File: src/rtl/if_fetch_ctrl.sv
// Instruction-fetch controller: drives the instruction memory request, holds the IF/ID
// pipeline register, buffers one word across an ID stall and redirects fetch on branches.
module if_fetch_ctrl #(
    parameter logic [31:0] RESET_PC = 32'h0000_0000
) (
    input  logic        CLK,
    input  logic        RST_N,
    input  logic        STALL,
    input  logic        BRANCH_TAKEN,
    input  logic [31:0] BRANCH_TARGET,
    output logic        IMEM_REQ,
    output logic [31:0] IMEM_ADDR,
    input  logic        IMEM_ACK,
    input  logic [31:0] IMEM_RDATA,
    output logic        IF_VALID,
    output logic [31:0] IF_INSTR,
    output logic [31:0] IF_NPC
);

    typedef enum logic [1:0] {
        ST_IDLE  = 2'd0,
        ST_FETCH = 2'd1,
        ST_HOLD  = 2'd2,
        ST_DROP  = 2'd3
    } state_t;

    state_t      state_q, state_d;
    logic [31:0] pc_q, pc_d;
    logic        if_valid_q, if_valid_d;
    logic [31:0] if_instr_q, if_instr_d;
    logic [31:0] if_npc_q, if_npc_d;
    logic [31:0] skid_instr_q, skid_instr_d;
    logic [31:0] skid_npc_q, skid_npc_d;
    logic [31:0] tgt_q, tgt_d;
    logic [31:0] pc_plus4_s;
    logic        imem_req_s;

    // Wraps modulo 2^32; low address bits pass through untouched.
    assign pc_plus4_s = pc_q + 32'd4;

    // State and datapath registers with synchronous active-low reset.
    always_ff @(posedge CLK) begin
        if (!RST_N) begin
            state_q      <= ST_IDLE;
            pc_q         <= RESET_PC;
            if_valid_q   <= 1'b0;
            if_instr_q   <= 32'h0000_0000;
            if_npc_q     <= 32'h0000_0000;
            skid_instr_q <= 32'h0000_0000;
            skid_npc_q   <= 32'h0000_0000;
            tgt_q        <= 32'h0000_0000;
        end else begin
            state_q      <= state_d;
            pc_q         <= pc_d;
            if_valid_q   <= if_valid_d;
            if_instr_q   <= if_instr_d;
            if_npc_q     <= if_npc_d;
            skid_instr_q <= skid_instr_d;
            skid_npc_q   <= skid_npc_d;
            tgt_q        <= tgt_d;
        end
    end

    // Next-state and datapath update; a branch always outranks a stall.
    always_comb begin
        state_d      = state_q;
        pc_d         = pc_q;
        if_valid_d   = if_valid_q;
        if_instr_d   = if_instr_q;
        if_npc_d     = if_npc_q;
        skid_instr_d = skid_instr_q;
        skid_npc_d   = skid_npc_q;
        tgt_d        = tgt_q;
        case (state_q)
            ST_IDLE: begin
                state_d = ST_FETCH;
                if (BRANCH_TAKEN) begin
                    pc_d       = BRANCH_TARGET;
                    if_valid_d = 1'b0;
                end else begin
                    pc_d = pc_q;
                end
            end
            ST_FETCH: begin
                if (BRANCH_TAKEN) begin
                    if_valid_d = 1'b0;
                    if (IMEM_ACK) begin
                        pc_d    = BRANCH_TARGET;
                        state_d = ST_FETCH;
                    end else begin
                        // The request cannot be withdrawn, so remember where to go once it lands.
                        tgt_d   = BRANCH_TARGET;
                        state_d = ST_DROP;
                    end
                end else if (IMEM_ACK) begin
                    if (STALL) begin
                        skid_instr_d = IMEM_RDATA;
                        skid_npc_d   = pc_plus4_s;
                        state_d      = ST_HOLD;
                    end else begin
                        if_instr_d = IMEM_RDATA;
                        if_npc_d   = pc_plus4_s;
                        if_valid_d = 1'b1;
                        pc_d       = pc_plus4_s;
                        state_d    = ST_FETCH;
                    end
                end else begin
                    if (STALL) begin
                        if_valid_d = if_valid_q;
                    end else begin
                        if_valid_d = 1'b0;
                    end
                end
            end
            ST_HOLD: begin
                if (BRANCH_TAKEN) begin
                    pc_d       = BRANCH_TARGET;
                    if_valid_d = 1'b0;
                    state_d    = ST_FETCH;
                end else if (!STALL) begin
                    if_instr_d = skid_instr_q;
                    if_npc_d   = skid_npc_q;
                    if_valid_d = 1'b1;
                    pc_d       = pc_plus4_s;
                    state_d    = ST_FETCH;
                end else begin
                    state_d = ST_HOLD;
                end
            end
            ST_DROP: begin
                if_valid_d = 1'b0;
                if (IMEM_ACK) begin
                    pc_d    = BRANCH_TAKEN ? BRANCH_TARGET : tgt_q;
                    state_d = ST_FETCH;
                end else if (BRANCH_TAKEN) begin
                    tgt_d = BRANCH_TARGET;
                end else begin
                    tgt_d = tgt_q;
                end
            end
            default: begin
                state_d    = ST_IDLE;
                if_valid_d = 1'b0;
            end
        endcase
    end

    // Memory request is a pure decode of the registered state.
    always_comb begin
        imem_req_s = 1'b0;
        case (state_q)
            ST_FETCH: imem_req_s = 1'b1;
            ST_DROP:  imem_req_s = 1'b1;
            ST_IDLE:  imem_req_s = 1'b0;
            ST_HOLD:  imem_req_s = 1'b0;
            default:  imem_req_s = 1'b0;
        endcase
    end

    assign IMEM_REQ  = imem_req_s;
    assign IMEM_ADDR = pc_q;
    assign IF_VALID  = if_valid_q;
    assign IF_INSTR  = if_instr_q;
    assign IF_NPC    = if_npc_q;

endmodule

File: config.mk
export PLATFORM = asap7
export DESIGN_NAME = if_fetch_ctrl
export DESIGN_NICKNAME = d
export VERILOG_FILES = /design/src/rtl/if_fetch_ctrl.sv
export SDC_FILE = /design/constraint.sdc
export NUM_CORES = 1
export LEC_CHECK = 0
export BUFFER_PORTS_ARGS = -buffer_cell BUFx2_ASAP7_75t_R
export CAP_MARGIN = 25
export CORE_UTILIZATION = 45
export CORNER = BC
export DETAILED_ROUTE_END_ITERATION = 12
export GPL_ROUTABILITY_DRIVEN = 0
export GPL_TIMING_DRIVEN = 0
export PLACE_DENSITY = 0.72
export SKIP_LAST_GASP = 1
export SLEW_MARGIN = 20
export SYNTH_ARGS = -nofsm -noshare
export SYNTH_HDL_FRONTEND = slang
export SYNTH_SLANG_ARGS = --single-unit
File: constraint.sdc
# times in ps, capacitances in fF
create_clock -name CLK -period 350 [get_ports CLK]
set_input_delay 70 -clock CLK [delete_from_list [all_inputs] [get_ports CLK]]
set_output_delay 70 -clock CLK [all_outputs]
set_load 0.5 [all_outputs]
File: asap7_excerpts/config.mk
# Excerpt of asap7/config.mk
# A value set with ?= is a default, which the design's own settings replace.
export DONT_USE_CELLS          = *x1p*_ASAP7* *xp*_ASAP7*
export DONT_USE_CELLS          += SDF* ICG*
export PLACE_DENSITY ?= 0.60
export MIN_ROUTING_LAYER       ?= M2
export MIN_CLK_ROUTING_LAYER   ?= M4
export MAX_ROUTING_LAYER       ?= M7
File: asap7_excerpts/tech.lef
# Excerpt of asap7/lef/asap7_tech_1x_201209.lef
LAYER M2
  TYPE ROUTING ;
  DIRECTION HORIZONTAL ;
  WIDTH 0.018 ;
  PITCH 0.045 0.036 ;
END M2
LAYER M3
  TYPE ROUTING ;
  DIRECTION VERTICAL ;
  PITCH 0.036 ;
  WIDTH 0.018 ;
END M3
LAYER M4
  TYPE ROUTING ;
  DIRECTION HORIZONTAL ;
  PITCH 0.048 ;
  WIDTH 0.024 ;
END M4
LAYER M5
  TYPE ROUTING ;
  DIRECTION VERTICAL ;
  PITCH 0.048 ;
  WIDTH 0.024 ;
END M5
LAYER M6
  TYPE ROUTING ;
  DIRECTION HORIZONTAL ;
  PITCH 0.064 ;
  WIDTH 0.032 ;
END M6
LAYER M7
  TYPE ROUTING ;
  DIRECTION VERTICAL ;
  PITCH 0.064 ;
  WIDTH 0.032 ;
  TYPE ROUTING ;
  DIRECTION VERTICAL ;
END M7
# Excerpt of asap7/lef/asap7sc7p5t_28_R_1x_220121a.lef
SITE asap7sc7p5t
  CLASS CORE ;
  SIZE 0.054 BY 0.270 ;
END asap7sc7p5t
File: asap7_excerpts/setRC.tcl
# Excerpt of asap7/setRC.tcl
# kohm/um and fF/um, for estimates until the routed wires are extracted.
set_layer_rc -layer M2 -resistance 4.62311E-02 -capacitance 1.84542E-01
set_layer_rc -layer M3 -resistance 3.63251E-02 -capacitance 1.53955E-01
set_layer_rc -layer M4 -resistance 2.03083E-02 -capacitance 1.89434E-01
set_layer_rc -layer M5 -resistance 1.93005E-02 -capacitance 1.71593E-01
set_layer_rc -layer M6 -resistance 1.18619E-02 -capacitance 1.76146E-01
set_layer_rc -layer M7 -resistance 1.25311E-02 -capacitance 1.47030E-01
set_wire_rc -signal -resistance 3.23151E-02 -capacitance 1.73323E-01
set_wire_rc -clock -resistance 5.13971E-02 -capacitance 1.44549E-01
File: asap7_excerpts/cells.lib
/* Parts of the Liberty data used for synthesis and timing (excerpt, values as in the source). It
   holds, for a selection of cell families, the type with the most total area after synthesis of run
   1. It also covers part of the worst setup path after layout of run 1. Delay tables are given for
   some arcs of that path, cut to the rows and columns near its slews and loads. Further tables are
   examples, with their first few index points only. All files have the units and conditions of the
   first. Everything else is left out. */
/* asap7/lib/NLDM/asap7sc7p5t_INVBUF_RVT_FF_nldm_220122.lib.gz */
library (asap7sc7p5t_INVBUF_RVT_FF_nldm_211120) {
  delay_model : table_lookup;
  capacitive_load_unit (1,ff);
  leakage_power_unit : "1pW";
  time_unit : "1ps";
  voltage_unit : "1V";
  input_threshold_pct_fall : 50;
  input_threshold_pct_rise : 50;
  nom_temperature : 0;
  nom_voltage : 0.77;
  output_threshold_pct_fall : 50;
  output_threshold_pct_rise : 50;
  slew_lower_threshold_pct_fall : 10;
  slew_lower_threshold_pct_rise : 10;
  slew_upper_threshold_pct_fall : 90;
  slew_upper_threshold_pct_rise : 90;
  operating_conditions (PVT_0P77V_0C) {
    process : 1;
    temperature : 0;
    voltage : 0.77;
  }
  lu_table_template (delay_template_7x7_x1) {
    variable_1 : input_net_transition;
    variable_2 : total_output_net_capacitance;
  }
  cell (BUFx2_ASAP7_75t_R) {
    area : 0.0729;
    leakage_power () {
      value : 86.9786;
    }
    pin (Y) {
      direction : output;
      function : "A";
      timing () {
        related_pin : "A";
        timing_sense : positive_unate;
        timing_type : combinational;
        cell_rise (delay_template_7x7_x1) {
          index_1 ("20, 40, 80, 160");
          index_2 ("5.76, 11.52");
          values ( \
            "23.4934, 31.2509", \
            "27.2907, 35.1222", \
            "32.3042, 40.0777", \
            "38.8072, 46.5747" \
          );
        }
        cell_fall (delay_template_7x7_x1) {
          index_1 ("20, 40, 80");
          index_2 ("1.44, 2.88, 5.76");
          values ( \
            "18.1586, 20.3794, 24.1683", \
            "22.9131, 25.2633, 29.1814", \
            "29.5341, 32.0679, 36.0939" \
          );
        }
      }
    }
    pin (A) {
      direction : input;
      capacitance : 0.577042;
      rise_capacitance : 0.577042;
      fall_capacitance : 0.576706;
    }
  }
  cell (INVx1_ASAP7_75t_R) {
    area : 0.04374;
    pin (Y) {
      direction : output;
      function : "!A";
      timing () {
        related_pin : "A";
        timing_sense : negative_unate;
        timing_type : combinational;
        cell_fall (delay_template_7x7_x1) {
          index_1 ("20, 40");
          index_2 ("5.76, 11.52");
          values ( \
            "21.2492, 34.4354", \
            "27.2499, 40.9069" \
          );
        }
      }
    }
    pin (A) {
      direction : input;
      capacitance : 0.683716;
      rise_capacitance : 0.683678;
      fall_capacitance : 0.683716;
    }
  }
}
/* asap7/lib/NLDM/asap7sc7p5t_OA_RVT_FF_nldm_211120.lib.gz */
library (asap7sc7p5t_OA_RVT_FF_nldm_211120) {
  cell (OA211x2_ASAP7_75t_R) {
    area : 0.11664;
    leakage_power () {
      value : 109.87;
    }
    pin (Y) {
      direction : output;
      function : "(A1 * B * C) + (A2 * B * C)";
    }
    pin (A1) {
      direction : input;
      capacitance : 0.541166;
      rise_capacitance : 0.536639;
      fall_capacitance : 0.541166;
    }
    pin (A2) {
      direction : input;
      capacitance : 0.570419;
      rise_capacitance : 0.570067;
      fall_capacitance : 0.570419;
    }
    pin (B) {
      direction : input;
      capacitance : 0.437017;
      rise_capacitance : 0.437017;
      fall_capacitance : 0.430291;
    }
    pin (C) {
      direction : input;
      capacitance : 0.447261;
      rise_capacitance : 0.447261;
      fall_capacitance : 0.439142;
    }
  }
}
/* asap7/lib/NLDM/asap7sc7p5t_SIMPLE_RVT_FF_nldm_211120.lib.gz */
library (asap7sc7p5t_SIMPLE_RVT_FF_nldm_250407) {
  cell (NAND2x1_ASAP7_75t_R) {
    area : 0.08748;
    cell_leakage_power : 73.0228;
    leakage_power () {
      value : 73.0228;
    }
    pin (Y) {
      direction : output;
      function : "(!A) + (!B)";
    }
    pin (A) {
      direction : input;
      capacitance : 1.07898;
      rise_capacitance : 1.07898;
      fall_capacitance : 1.04531;
    }
    pin (B) {
      direction : input;
      capacitance : 1.08055;
      rise_capacitance : 1.07894;
      fall_capacitance : 1.08055;
    }
  }
}
/* asap7/lib/NLDM/asap7sc7p5t_SEQ_RVT_FF_nldm_220123.lib */
library (asap7sc7p5t_SEQ_RVT_FF_nldm_220123) {
  lu_table_template (delay_template_7x7) {
    variable_1 : input_net_transition;
    variable_2 : total_output_net_capacitance;
  }
  power_lut_template (passive_power_template_7x1) {
    variable_1 : input_transition_time;
  }
  cell (DFFHQNx1_ASAP7_75t_R) {
    area : 0.2916;
    leakage_power () {
      value : 150.698;
    }
    pin (QN) {
      direction : output;
      function : "IQN";
      timing () {
        related_pin : "CLK";
        timing_sense : non_unate;
        timing_type : rising_edge;
        cell_rise (delay_template_7x7) {
          index_1 ("5, 10, 20");
          index_2 ("1.44, 2.88, 5.76");
          values ( \
            "37.0862, 42.5329, 51.6495", \
            "38.6193, 44.0722, 53.2093", \
            "41.225, 46.6707, 55.7888" \
          );
        }
      }
    }
    pin (CLK) {
      direction : input;
      capacitance : 0.52201;
      rise_capacitance : 0.517449;
      fall_capacitance : 0.52201;
      internal_power () {
        when : "(!D * !QN)";
        fall_power (passive_power_template_7x1) {
          index_1 ("5, 10");
          values ( \
            "0.729938, 0.724046" \
          );
        }
      }
    }
    pin (D) {
      direction : input;
      capacitance : 0.62135;
      rise_capacitance : 0.62135;
      fall_capacitance : 0.619256;
    }
    ff (IQN,IQNN) {
      clocked_on : "CLK";
      next_state : "!D";
    }
  }
}
======== Word level (Yosys, flattened, before mapping) ========
Index checks and enable logic that the tools add are counted.
storage, ports and cells
  memory bits (read-only) ................. 0
  word-level logic and storage cells ...... 76
  memories kept ........................... 0
  register bits ........................... 195
  bits of input ports ..................... 69
  output and inout bits ................... 98
  latch bits .............................. 0
  RAM bits ................................ 0
cells by class
  add/subtract/negate cells ............... 1
  equality and inequality tests ........... 15
  multiplexer cells ....................... 40
  bitwise operators ....................... 1
  magnitude comparators ................... 0
  multiply operators ...................... 0
  reductions and logical operators ........ 11
  shift-type cells ........................ 0
  divide/modulo/power cells ............... 0
operators by type and width
  operator                                             count
  2-to-1 mux 32 bit                                    21
  one-hot mux 32 bit (2 select lines)                  3
  one-hot mux 32 bit (4 select lines)                  1
  adder 32 x 3 -> 32 bit, second input constant        1
  inequality test 2 bit, second input constant         10
  2-to-1 mux 2 bit                                     6
  one-hot mux 2 bit (4 select lines)                   1
  AND reduction 4 bit                                  2
  2-to-1 mux 1 bit                                     6
  AND reduction 6 bit                                  1
  equality test 2 bit, second input constant           2
  inequality test 4 bit, second input constant         1
  one-hot mux 1 bit (4 select lines)                   1
  AND reduction 2 bit                                  2
  nonzero test 2 bit                                   2
  OR reduction 2 bit                                   2
  inequality test 3 bit, second input constant         1
  AND reduction 3 bit                                  1
  equality test 2 x 1 -> 1 bit, second input constant  1
  zero test 2 bit                                      1
  one-hot mux 1 bit (2 select lines)                   1
  NOT 1 bit                                            1

======== Logic depth before layout (Yosys ltp) ========
Gate-level depths: netlist of run 1.
  word-level depth ........................ 5
  depth in mapped cells ................... 8
  gate-level depth less buffers ........... 5

======== Worst setup path after synthesis of run 1 ========
No wires, ideal clock.
  path kind ............................... in2reg
  start point ............................. input BRANCH_TAKEN
  end point ............................... register tgt_q[4]
  data required time ...................... 334.8 ps
  path buffers ............................ 4
  setup slack ............................. 105.1 ps
  setup time .............................. 15.2 ps
  arrival ................................. 229.7 ps
  stages .................................. 8
  cell sequence ........................... BUFx2 -> INVx1 -> BUFx2 -> OR3x1 -> BUFx2 -> BUFx2 -> NAND2x1 -> OA211x2
on the way
  word-level cells in the longest chain between the ends .. 3
  elaborated cells on any way between the ends .. 5
  classes of those cells .................. 1 x eq/ne; 3 x mux; 1 x reduce/logical
RTL lines
  what                                 RTL line  source
  start, declared                      9         input logic BRANCH_TAKEN,
  2-to-1 mux 32 bit (2 in a row)       --
  one-hot mux 32 bit (2 select lines)  --
  end signal, assigned                 60        tgt_q <= tgt_d;
  end, declared                        34        logic [31:0] tgt_q, tgt_d;
Several ways; a longest one is shown, not always the timed one. The select of a mux whose other input is x is not followed.
A chain may end at the register's enable or synchronous reset.

======== Worst setup path in the final report of run 1 ========
  start point ............................. register state_q[0]
  end point ............................... output IMEM_REQ
on the way
  word-level cells in the longest chain between the ends .. 3
  elaborated cells on any way between the ends .. 7
  classes of those cells .................. 3 x eq/ne; 1 x mux; 3 x reduce/logical
RTL lines
  what                                               RTL line  source
  start, declared                                    27        state_t state_q, state_d;
  start signal, assigned                             53        state_q <= state_d;
  equality test 2 bit, or another cell as far along  151       case (state_q)
  OR reduction 2 bit (no source line)                --
  one-hot mux 1 bit (2 select lines) *               151
  end, declared                                      11        output logic IMEM_REQ,
Mark *: on every way between the ends. The rest lies on a longest branch, timed or not.

======== The excerpt's cells in the synthesized netlist of run 1 ========
instances and area
  cell type         count  area of all instances (um^2)
  DFFHQNx1          195    56.862
  OA211x2           139    16.213
  NAND2x1           125    10.935
  BUFx2             99     7.217
  INVx1             145    6.342
  other types (30)  407    45.548
  all cells         1,110  143.117

======== Slew, load and delay along the final worst setup path of run 1 ========
Extracted parasitics: loads include the wires, and delays are computed at the effective capacitance, not at the whole load.
launch
  path kind ............................... reg2out
  launch clock arrival .................... 64.5 ps
arc by arc
  cell type  pins       edge in and out  input wire delay (ps)  input slew (ps)  fanout  load capacitance (fF)  cell delay (ps)  arrival at the output (ps)
  DFFHQNx1   CLK -> QN  rise -> rise     0.0                    15.1             5       5.66                   53.8             118.3
  BUFx2      A -> Y     rise -> rise     0.5                    42.5             10      10.54                  33.2             152.0
  INVx1      A -> Y     rise -> fall     1.7                    37.1             6       6.89                   28.6             182.4
  BUFx2      A -> Y     fall -> fall     1.3                    41.7             1       0.67                   21.9             205.6
end of the path
  arrival ................................. 205.6 ps
  data required time ...................... 280.0 ps
  setup slack ............................. 74.4 ps

==> flow_summary.yaml, run 1 <==
routing:
  routed_wl_mm: 3.58
  vias: 11055
  wl_m2_mm: 1.39
  dr.pass1.iters: 4
  wl_m4_um: 452
  viasPerCell: 7.70
  ant_nets: 0
  drtIter0Drc: 271
  avgRoutedWirePerCell_um: 2.49
  wl_m3_mm: 1.63
  drc_errors: 0
critical_path:
  worstPathArrival_ps: 206
  critical_path_buf_inv_count: 3
  end_kind: "output port"
  crit_required_ps: 280
  critPathTopFamily: "buffers and inverters"
  crit_path_top_delay_cell: "DFFHQNx1"
  max_stage_delay_ps: 54
  crit_path_frequent_cell: "BUFx2"
  crit_chain: "BUFx2 > INVx1 > BUFx2"
  worstPathMaxFanout: 10
  start_kind: "flip-flop"
  crit_type: "flip-flop to output port"
sta:
  finalHoldViolCount: 0
  worstMarginPinSlew_ps: 51.4
  setup_tns_ps: 0
  setup_slack_ps: 74.4
  min_period_over_period_pct: 78.8
  relSlewSlack_pct: 83.9
  fmax_ghz: 3.63
  rsz0062_at_grt: "false"
  setup_viol: 0
  finClkSkew_ps: 6.32
  final_max_slew_viol_count: 0
  min_period_ps: 276
placement:
  pre_cts_slack_ps: 83.5
  port_buffers: 163
  hpwl_mm: 2.72
logic_synthesis:
  ys_ff_latch: 195
  synthCells: 1110
  ys_seq_area_share_pct: 39.7
  synth_top_area_share_pct: 39.7
  synthTopCellsByArea: "DFFHQNx1 40%, OA211x2 11%, NAND2x1 7.6%"
  synth.distinct_cells: 35
  yosys-top-cells-count: "195 x DFFHQNx1, 145 x INVx1, 139 x OA211x2"
  synth.largest_area_cell: "DFFHQNx1"
  syn-num-nets: 1179
  ys_warn_count: 1
  synth.cell_area_um2: 143
  synth_area_per_cell_um2: 0.129
  yosysMostFrequentCell: "DFFHQNx1"
  async_flop_share_pct: 0
  ys.flop_type: "DFFHQNx1"
pwr:
  swShare_pct: 30.1
  power.net_switching_uw: 592
  p_clk_share_pct: 36.7
  p_int_uw: 1370
  power.leakage_uw: 0.101
  p_per_area_nw_per_um2: 11800
  power.sequential.fraction_pct: 47.2
  ir_drop_v: 0.00448
  pwr-share-comb_pct: 16.1
global_route:
  grtUsageTotal_pct: 10.9
  grt_max_degree: 22
  grt_first_pass_wirelength_mm: 5.37
  grt_pass1_vias: 9826
  overflow: 0
clock_tree:
  cts_tree: "built"
  clockBufferDepth: 2
  ctsResizeCount: 0
  postCtsSetupBuffers: 0
  cts_sinks: 195
  clkLatencyLatePin_ps: 67
  path_clk_slew_ps: 19
  cts-hold-fix-buffers: 0
  cts_buffers: 17
  cts_root_buf: "BUFx4"
  htree_levels: 4
floorplanning:
  die_w_um: 19.8
  ios: 167
  dieArea_um2: 393
  initial_utilization_pct: 45.9
  design.core.area_um2: 312
  die_h_um: 19.8
  row_count: 65
finish:
  drive_above_1_share_pct: 43.1
  layout.nets: 1361
  antenna_cells: 0
  area_growth_pct: 15.9
status:
  outcome: "completed"
job:
  maxCapViolCount: 0
worst_hold_path:
  min_path_type: "input pin to flip-flop"
-- per-layer routing --
| metal | vias up | part of all wire, % | global-route usage, % |
|---|---|---|---|
| M3 | 801 | 46 | 21.0 |
| M4 | 113 | 13 | 3.65 |
| M6 | 0 | 0 | 0 |
| M1 | 4232 | - | - |
| M2 | 5909 | 39 | 26.2 |
| M7 | - | 0 | 0 |
| M5 | 0 | 2.9 | 2.55 |
-- logic make-up after synthesis --
group / Yosys count / synth area share [%]
flops: 195 / 39.7
buf+inv: 246 / 9.68
compound gates: 361 / 30.2
simple gates: 290 / 18.4
fa+ha+maj: 1 / 0.0917
xor+xnor: 17 / 1.92
-- sequential cells by signal, summed over array words and instances (netlist names) --
| signal | count |
|---|---|
| IF_INSTR | 32 |
| IF_NPC | 32 |
| IF_VALID | 1 |
| IMEM_ADDR | 32 |
| skid_instr_q | 32 |
| skid_npc_q | 32 |
| state_q | 2 |
| tgt_q | 32 |
-- path summary, 6_finish.rpt --
| check | slack, ps | startpoint | depth (start not counted) | endpoint |
|---|---|---|---|---|
| worst max register to register | 87 | IMEM_ADDR[3] | 6 | IF_NPC[25] |
| worst max-delay path | 74 | state_q[0] | 3 | IMEM_REQ |
| worst min-delay path | 21 | BRANCH_TARGET[14] | 2 | tgt_q[14] |
| worst min register to register | 40 | IF_INSTR[20] | 1 | IF_INSTR[20] |
-- cells in the final DEF, fill, tap and decap left out, types with 2 or more instances in the layout --
cell / instances
INVx6: 2
AND4x1: 7
OA21x2: 71
OR3x1: 22
INVx5: 2
AOI21x1: 3
XNOR2x2: 15
AND3x1: 42
BUFx10: 16
NAND2x1: 125
AO222x2: 2
AND2x2: 26
OAI22x1: 2
DFFHQNx1: 195
OR2x2: 8
AOI211x1: 38
CKINVDCx8: 4
AO22x1: 2
OR5x1: 5
AO221x1: 29
OA211x2: 139
OAI21x1: 8
NOR2x1: 30
OR4x1: 17
AO32x1: 13
BUFx6f: 2
BUFx2: 262
INVx1: 145
AO21x1: 50
NOR3x1: 6
CKINVDCx11: 2
-- area by class of cell --
type	count	area [um^2]
Buffer	101	7.51
Clock buffer	17	3.37
Clock inverter	15	3.72
Fill cell	1656	146
Inverter	145	6.34
Multi-Input combinational cell	669	72.4
Sequential cell	195	56.9
Tap cell	130	3.79
Timing Repair Buffer	163	11.9
-- metrics by stage --
| step | hold WS [ps] | utilization, % | cell area (um^2) | cells | power (uW) |
|---|---|---|---|---|---|
| after detailed placement | 40.2 | 50.9 | 159 | 1403 | 1270 |
| after global routing | 17.9 | 53.2 | 166 | 1435 | 2010 |
| after CTS | 21.5 | 53.2 | 166 | 1435 | 1970 |
| after floorplan | 39.0 | - | 143 | 1110 | 1180 |
| final | 21.4 | 53.2 | 166 | 1435 | 1970 |
| after global placement | 40.1 | 50.9 | 159 | 1403 | 1270 |
-- power by group through the flow --
stage          Combinational [uW]  Clock (uW)  Sequential, uW
6_report                      316         722             927
5_1_grt                       330         751             928
4_1_cts                       316         725             928
3_5_place_dp                  315           0             957
3_3_place_gp                  313           0             956
2_1_floorplan                 231           0             953
Power figures use the tool's default switching activity.
==> run 2: changes to the inputs <==
Settings changed: ABC_AREA set to 1, PLACE_DENSITY 0.72 to 0.74.
Clock period 350 ps to 220 ps, I/O delays scaled along.
==> run 2 against run 1 <==
  * First-iteration DRC count is 39% lower
  * Via count is 12% higher
  * Flip-flop and latch count unchanged
  * Critical path depth is 8 higher
  * Register-to-register slack got worse by 80 ps
  * Critical endpoint is now IF_NPC[25]
  * Synthesized area is 14% higher
  * Critical path type is now flip-flop to flip-flop
  * Global-route usage shrank 0.26 points
  * Cell count up 20%
  * Core utilization increased by 0.48 points
  * Sequential share of layout area fell by 4.8 points
  * Synthesized cell count grew 18%
==> flow_summary.yaml, run 2 <==
sta:
  final_max_slew_viol_count: 0
  rsz0062_at_grt: "true"
  worstMarginPinSlew_ps: 55.0
  relSlewSlack_pct: 82.8
  setup_tns_ps: 0
  whs_ps: 8.42
  finClkSkew_ps: 5.54
  min_period_ps: 214
  fmax_ghz: 4.68
  min_period_over_period_pct: 97.2
  finalHoldViolCount: 0
  setup_viol: 0
finish:
  antenna_cells: 0
  layout.nets: 1636
  final_common_cell: "BUFx2"
  register_area_um2: 56.9
  area_growth_pct: 18.2
  most-common-layout-cells: "279 x BUFx2, 194 x DFFHQNx1, 156 x NAND2x1"
  drive_above_1_share_pct: 38.2
  nFillCells: 1827
  multi_input_area_um2: 92.7
  utilization_pct: 53.7
critical_path:
  worstPathMaxFanout: 10
  start_kind: "flip-flop"
  crit_type: "flip-flop to flip-flop"
  r2r_cells: 11
  critical_path_buf_inv_count: 6
  worstPathArrival_ps: 269
  reg2reg_slack_ps: 6
  r2r_end: "IF_NPC[25]"
  end_kind: "flip-flop"
  crit_chain: "BUFx6f > INVx4 > NOR2x2 > INVx3 > AOI21x1 > INVx1 > NOR2x2 > BUFx3 > BUFx3 > OA21x2 > AOI21x1"
  crit_required_ps: 275
  max_stage_delay_ps: 39
  r2r_start: "state_q[0]"
  critPathTopFamily: "buffers and inverters"
  crit_path_top_delay_cell: "DFFHQNx1"
worst_hold_path:
  min_path_cells: 4
  min_path_type: "input pin to flip-flop"
  hold_end: "IMEM_ADDR[2]"
  min_from: "BRANCH_TARGET[2]"
logic_synthesis:
  yosys-top-cells-count: "195 x DFFHQNx1, 160 x NAND2x1, 151 x INVx1"
  ys_seq_area_share_pct: 34.8
  synthCells: 1312
  async_flop_share_pct: 0
  synth_area_per_cell_um2: 0.124
  synth.largest_area_cell: "DFFHQNx1"
  ys_warn_count: 1
  synthTopCellsByArea: "DFFHQNx1 35%, AOI21x1 10%, NAND2x1 8.6%"
  syn-num-nets: 1381
  ys.flop_type: "DFFHQNx1"
  ys_ff_latch: 195
  synth.distinct_cells: 28
  synth_top_area_share_pct: 34.8
  synth.cell_area_um2: 163
  yosysMostFrequentCell: "DFFHQNx1"
floorplanning:
  die_w_um: 21.0
  die_h_um: 21.0
  dieArea_um2: 443
  ios: 167
  design.core.area_um2: 359
  initial_utilization_pct: 45.4
  row_count: 70
clock_tree:
  clkLatencyLatePin_ps: 67
  cts_buffers: 17
  path_clk_slew_ps: 17
  clockBufferDepth: 2
  cts_tree: "built"
  cts_sinks: 195
  cts_root_buf: "BUFx4"
  htree_levels: 4
pwr:
  power.leakage_uw: 0.116
  ir_drop_v: 0.00677
  total_power_uw: 3460
  p_per_area_nw_per_um2: 17900
global_route:
  grtUsageTotal_pct: 10.7
  grt_first_pass_wirelength_mm: 5.95
  overflow: 0
  grt_max_degree: 20
  grt_pass1_vias: 11531
job:
  maxCapViolCount: 0
routing:
  drc_errors: 0
  drtIter0Drc: 165
  dr.pass1.iters: 4
  viasPerCell: 7.18
  routed_wl_mm: 3.87
  wl_m4_um: 358
  ant_nets: 0
  avgRoutedWirePerCell_um: 2.25
  wl_m3_mm: 1.91
  vias: 12342
  wl_m2_mm: 1.49
placement:
  hpwl_mm: 3.05
  port_buffers: 165
status:
  outcome: "completed"
==> run 2: repair_timing <==
item | CTS | global route
setup endpoints to repair | 141 | 134
gates resized for setup | 23 | 17
hold endpoints to repair | 51 | 1
setup buffers | 11 | 8
hold buffers | 51 | 1
pin swaps | 2 | 2
==> run 2: layout make-up <==
| type | instances | share of cell area (%) |
|---|---|---|
| Multi-Input combinational cell | 867 | 48.1 |
| Inverter | 158 | 3.69 |
| Sequential cell | 195 | 29.5 |
| Buffer | 92 | 3.98 |
| Timing Repair Buffer | 236 | 9.15 |
| Clock buffer | 19 | 2.09 |
| Clock inverter | 13 | 1.41 |
| Tap cell | 140 | 2.12 |
==> run 2: metrics by stage <==
stage	std cells	worst slack (ps)	instance area, um^2
floorplan	1312	2.74	163
global placement	1617	-23.7	179
detailed placement	1617	-24.6	179
CTS	1711	0.323	191
global route	1720	-0.387	193
finish	1720	6.10	193
==> run 2: worst max path at each step <==
| stage | startpoint | to | slack, ps | depth (start not counted) |
|---|---|---|---|---|
| 2_1_floorplan | state_q[1] | IMEM_ADDR[13] | 3 | 8 |
| 6_report | state_q[0] | IF_NPC[25] | 6 | 11 |
| 5_1_grt | state_q[1] | IMEM_ADDR[5] | -0.4 | 10 |
| 4_1_cts | IMEM_ADDR[2] | IF_NPC[17] | 0.3 | 8 |
| 3_3_place_gp | state_q[1] | skid_npc_q[5] | -24 | 8 |
| 3_5_place_dp | state_q[1] | skid_npc_q[5] | -25 | 8 |
==> run 2: kinds of logic (layout without fill, tap and decap cells) <==
family / Yosys count / count (layout) / synth area share [%]
XOR/XNOR: 14 / 14 / 1.38
AO/OA/AOI/OAI: 529 / 529 / 36.2
buffers and inverters: 250 / 518 / 8.67
flip-flops: 195 / 195 / 34.8
AND/OR/NAND/NOR: 324 / 324 / 18.9
==> run 2: where the power goes <==
group          switching (uW)  leakage [uW]  internal (uW)
combinational             401        0.0787            347
sequential               81.0        0.0319           1450
clock                     598       0.00518            577
==> run 2: worst reg2reg max path, delay by kind of cell (launching register included) <==
kind / cells / stage delay (ps)
buffers and inverters: 6 / 93
AOI/OAI and AO/OA: 3 / 41
DFF: 1 / 39
and+or+nand+nor: 2 / 29
==> run 2: routing by layer <==
| metal | track usage [%] | share of wire (%) | vias to the layer above |
|---|---|---|---|
| M2 | 24.7 | 38 | 6725 |
| M5 | 2.34 | 2.8 | 0 |
| M1 | - | - | 4877 |
| M3 | 21.9 | 49 | 628 |
| M4 | 2.95 | 9.3 | 112 |
| M6 | 0 | 0 | 0 |
| M7 | 0 | 0 | - |
==> run 3: changes to the inputs <==
Settings changed: CELL_PAD_IN_SITES_DETAIL_PLACEMENT set to 1, CELL_PAD_IN_SITES_GLOBAL_PLACEMENT set to 1, CORE_UTILIZATION 45 to 42, PLACE_DENSITY 0.74 to 0.9, TNS_END_PERCENT set to 30.
==> run 3 against run 2 <==
  * Setup slack lost 2.5 ps
  * Clock power is essentially flat
  * Critical path depth shrank 2
  * Cell area shrank 0.23%
  * First-iteration DRC count grew 9.7%
  * Critical endpoint is now IF_NPC[26]
  * Highest routed layer unchanged
==> flow_summary.yaml, run 3 (synthesis results as in run 2) <==
sta:
  final_max_slew_viol_count: 0
  finalHoldViolCount: 0
  relSlewSlack_pct: 82.2
  setup_tns_ps: 0
  min_period_ps: 216
  setup_slack_ps: 3.56
  setup_viol: 0
  finClkSkew_ps: 7.10
  min_period_over_period_pct: 98.4
  worstMarginPinSlew_ps: 56.9
  fmax_ghz: 4.62
routing:
  avgRoutedWirePerCell_um: 2.47
  ant_nets: 0
  wl_m4_um: 321
  drc_errors: 0
  wl_m2_mm: 1.61
  dr.pass1.iters: 4
  wl_m3_mm: 2.21
  viasPerCell: 7.22
  vias: 12434
  routed_wl_mm: 4.25
  drtIter0Drc: 181
finish:
  layout.nets: 1634
  design_area_um2: 192
  antenna_cells: 0
  most-common-layout-cells: "280 x BUFx2, 193 x DFFHQNx1, 159 x NAND2x1"
  area_growth_pct: 17.9
  utilization_pct: 50.4
  final_common_cell: "BUFx2"
  nFillCells: 2637
  drive_above_1_share_pct: 38.0
floorplanning:
  die_h_um: 21.7
  initial_utilization_pct: 42.7
  dieArea_um2: 471
  die_w_um: 21.7
  ios: 167
  row_count: 72
  design.core.area_um2: 382
clock_tree:
  cts_buffers: 17
  clockBufferDepth: 2
  cts_tree: "built"
  cts_sinks: 195
  cts_root_buf: "BUFx4"
  htree_levels: 4
  path_clk_slew_ps: 16
  clkLatencyLatePin_ps: 69
placement:
  port_buffers: 165
  placed_cell_area_um2: 180
  pre_cts_slack_ps: -29.0
  hpwl_mm: 3.31
pwr:
  p_clk_share_pct: 33.9
  power.sequential.fraction_pct: 44.3
  ir_drop_v: 0.00620
  power.net_switching_uw: 1110
  swShare_pct: 32.0
  total_power_uw: 3470
  p_int_uw: 2360
  power.leakage_uw: 0.115
  pwr-share-comb_pct: 21.7
  p_per_area_nw_per_um2: 18000
job:
  maxCapViolCount: 0
critical_path:
  crit_type: "flip-flop to flip-flop"
  end_kind: "flip-flop"
  crit_chain: "BUFx6f > INVx4 > NOR2x2 > INVx3 > BUFx3 > BUFx2 > BUFx4f > NAND3x1 > AOI21x1"
  r2r_end: "IF_NPC[26]"
  start_kind: "flip-flop"
  max_stage_delay_ps: 39
  reg2reg_slack_ps: 4
  crit_path_top_delay_cell: "DFFHQNx1"
  worstPathMaxFanout: 10
  worstPathArrival_ps: 272
  r2r_start: "state_q[0]"
  r2r_cells: 9
  crit_required_ps: 276
status:
  outcome: "completed"
global_route:
  grtUsageTotal_pct: 10.9
  grt_pass1_vias: 12227
  overflow: 0
  grt_first_pass_wirelength_mm: 6.53
  grt_max_degree: 21
worst_hold_path:
  min_path_type: "input pin to flip-flop"
  hold_end: "tgt_q[28]"
  min_path_cells: 3
  min_from: "BRANCH_TARGET[28]"
run 3: changes by cell type in the layout (fill, tap and decap cells not counted), sizes merged:
cell | previous run | this run
INV | 165 | 167
BUF | 347 | 344
CKINVDC | 6 | 5
run 3: worst max path at each step:
stage / from / end / slack (ps) / cells after the start
2_1_floorplan: state_q[1] / IMEM_ADDR[13] / 3 / 8
3_3_place_gp: state_q[1] / skid_npc_q[5] / -26 / 8
3_5_place_dp: state_q[1] / skid_npc_q[5] / -29 / 8
4_1_cts: state_q[1] / IF_NPC[20] / -3 / 10
5_1_grt: state_q[0] / IMEM_ADDR[30] / -2 / 10
6_report: state_q[0] / IF_NPC[26] / 4 / 9
run 3: routing by layer:
| layer | part of all wire [%] | vias to the layer above | track usage (%) |
|---|---|---|---|
| M5 | 2.7 | 0 | 2.69 |
| M6 | 0 | 0 | 0 |
| M3 | 52 | 572 | 23.5 |
| M2 | 38 | 6871 | 23.7 |
| M1 | - | 4873 | - |
| M7 | 0 | - | 0 |
| M4 | 7.5 | 118 | 2.79 |
run 3: through the flow:
step	instances	hold slack [ps]
finish	1722	3.42
global route	1722	0.177
CTS	1713	0.0162
detailed placement	1621	35.9
global placement	1621	35.4
floorplan	1312	34.6
run 3: power by group through the flow:
stage               combinational, uW  clock (uW)  sequential [uW]
finish                            754        1180             1540
global route                      789        1220             1540
CTS                               746        1180             1540
detailed placement                713           0             1580
global placement                  704           0             1580
floorplan                         539           0             1570
run 3: final cells by class:
type	instances	area, um^2	share of cell area [%]
tap	144	4.20	2.18
sequential	195	56.9	29.6
timing repair buffer	234	17.4	9.06
clock inverter	14	2.80	1.45
clock buffer	18	3.81	1.98
multi-input combinational	867	92.5	48.1
inverter	158	7.14	3.71
buffer	92	7.61	3.96
run 3: repair_timing:
item                       4_1_cts  5_1_grt
setup buffers                   10        8
hold endpoints to repair        50        1
pin swaps                        1        1
setup endpoints to repair      147      136
resized for setup               24       13
cloned                           0        0
hold buffers                    50        1
run 3: critical path, delay by kind of cell (launching register included):
| kind | cells | cell delay (ps) |
|---|---|---|
| compound gates | 1 | 10 |
| flops | 1 | 39 |
| buf+inv | 6 | 118 |
| simple gates | 2 | 25 |
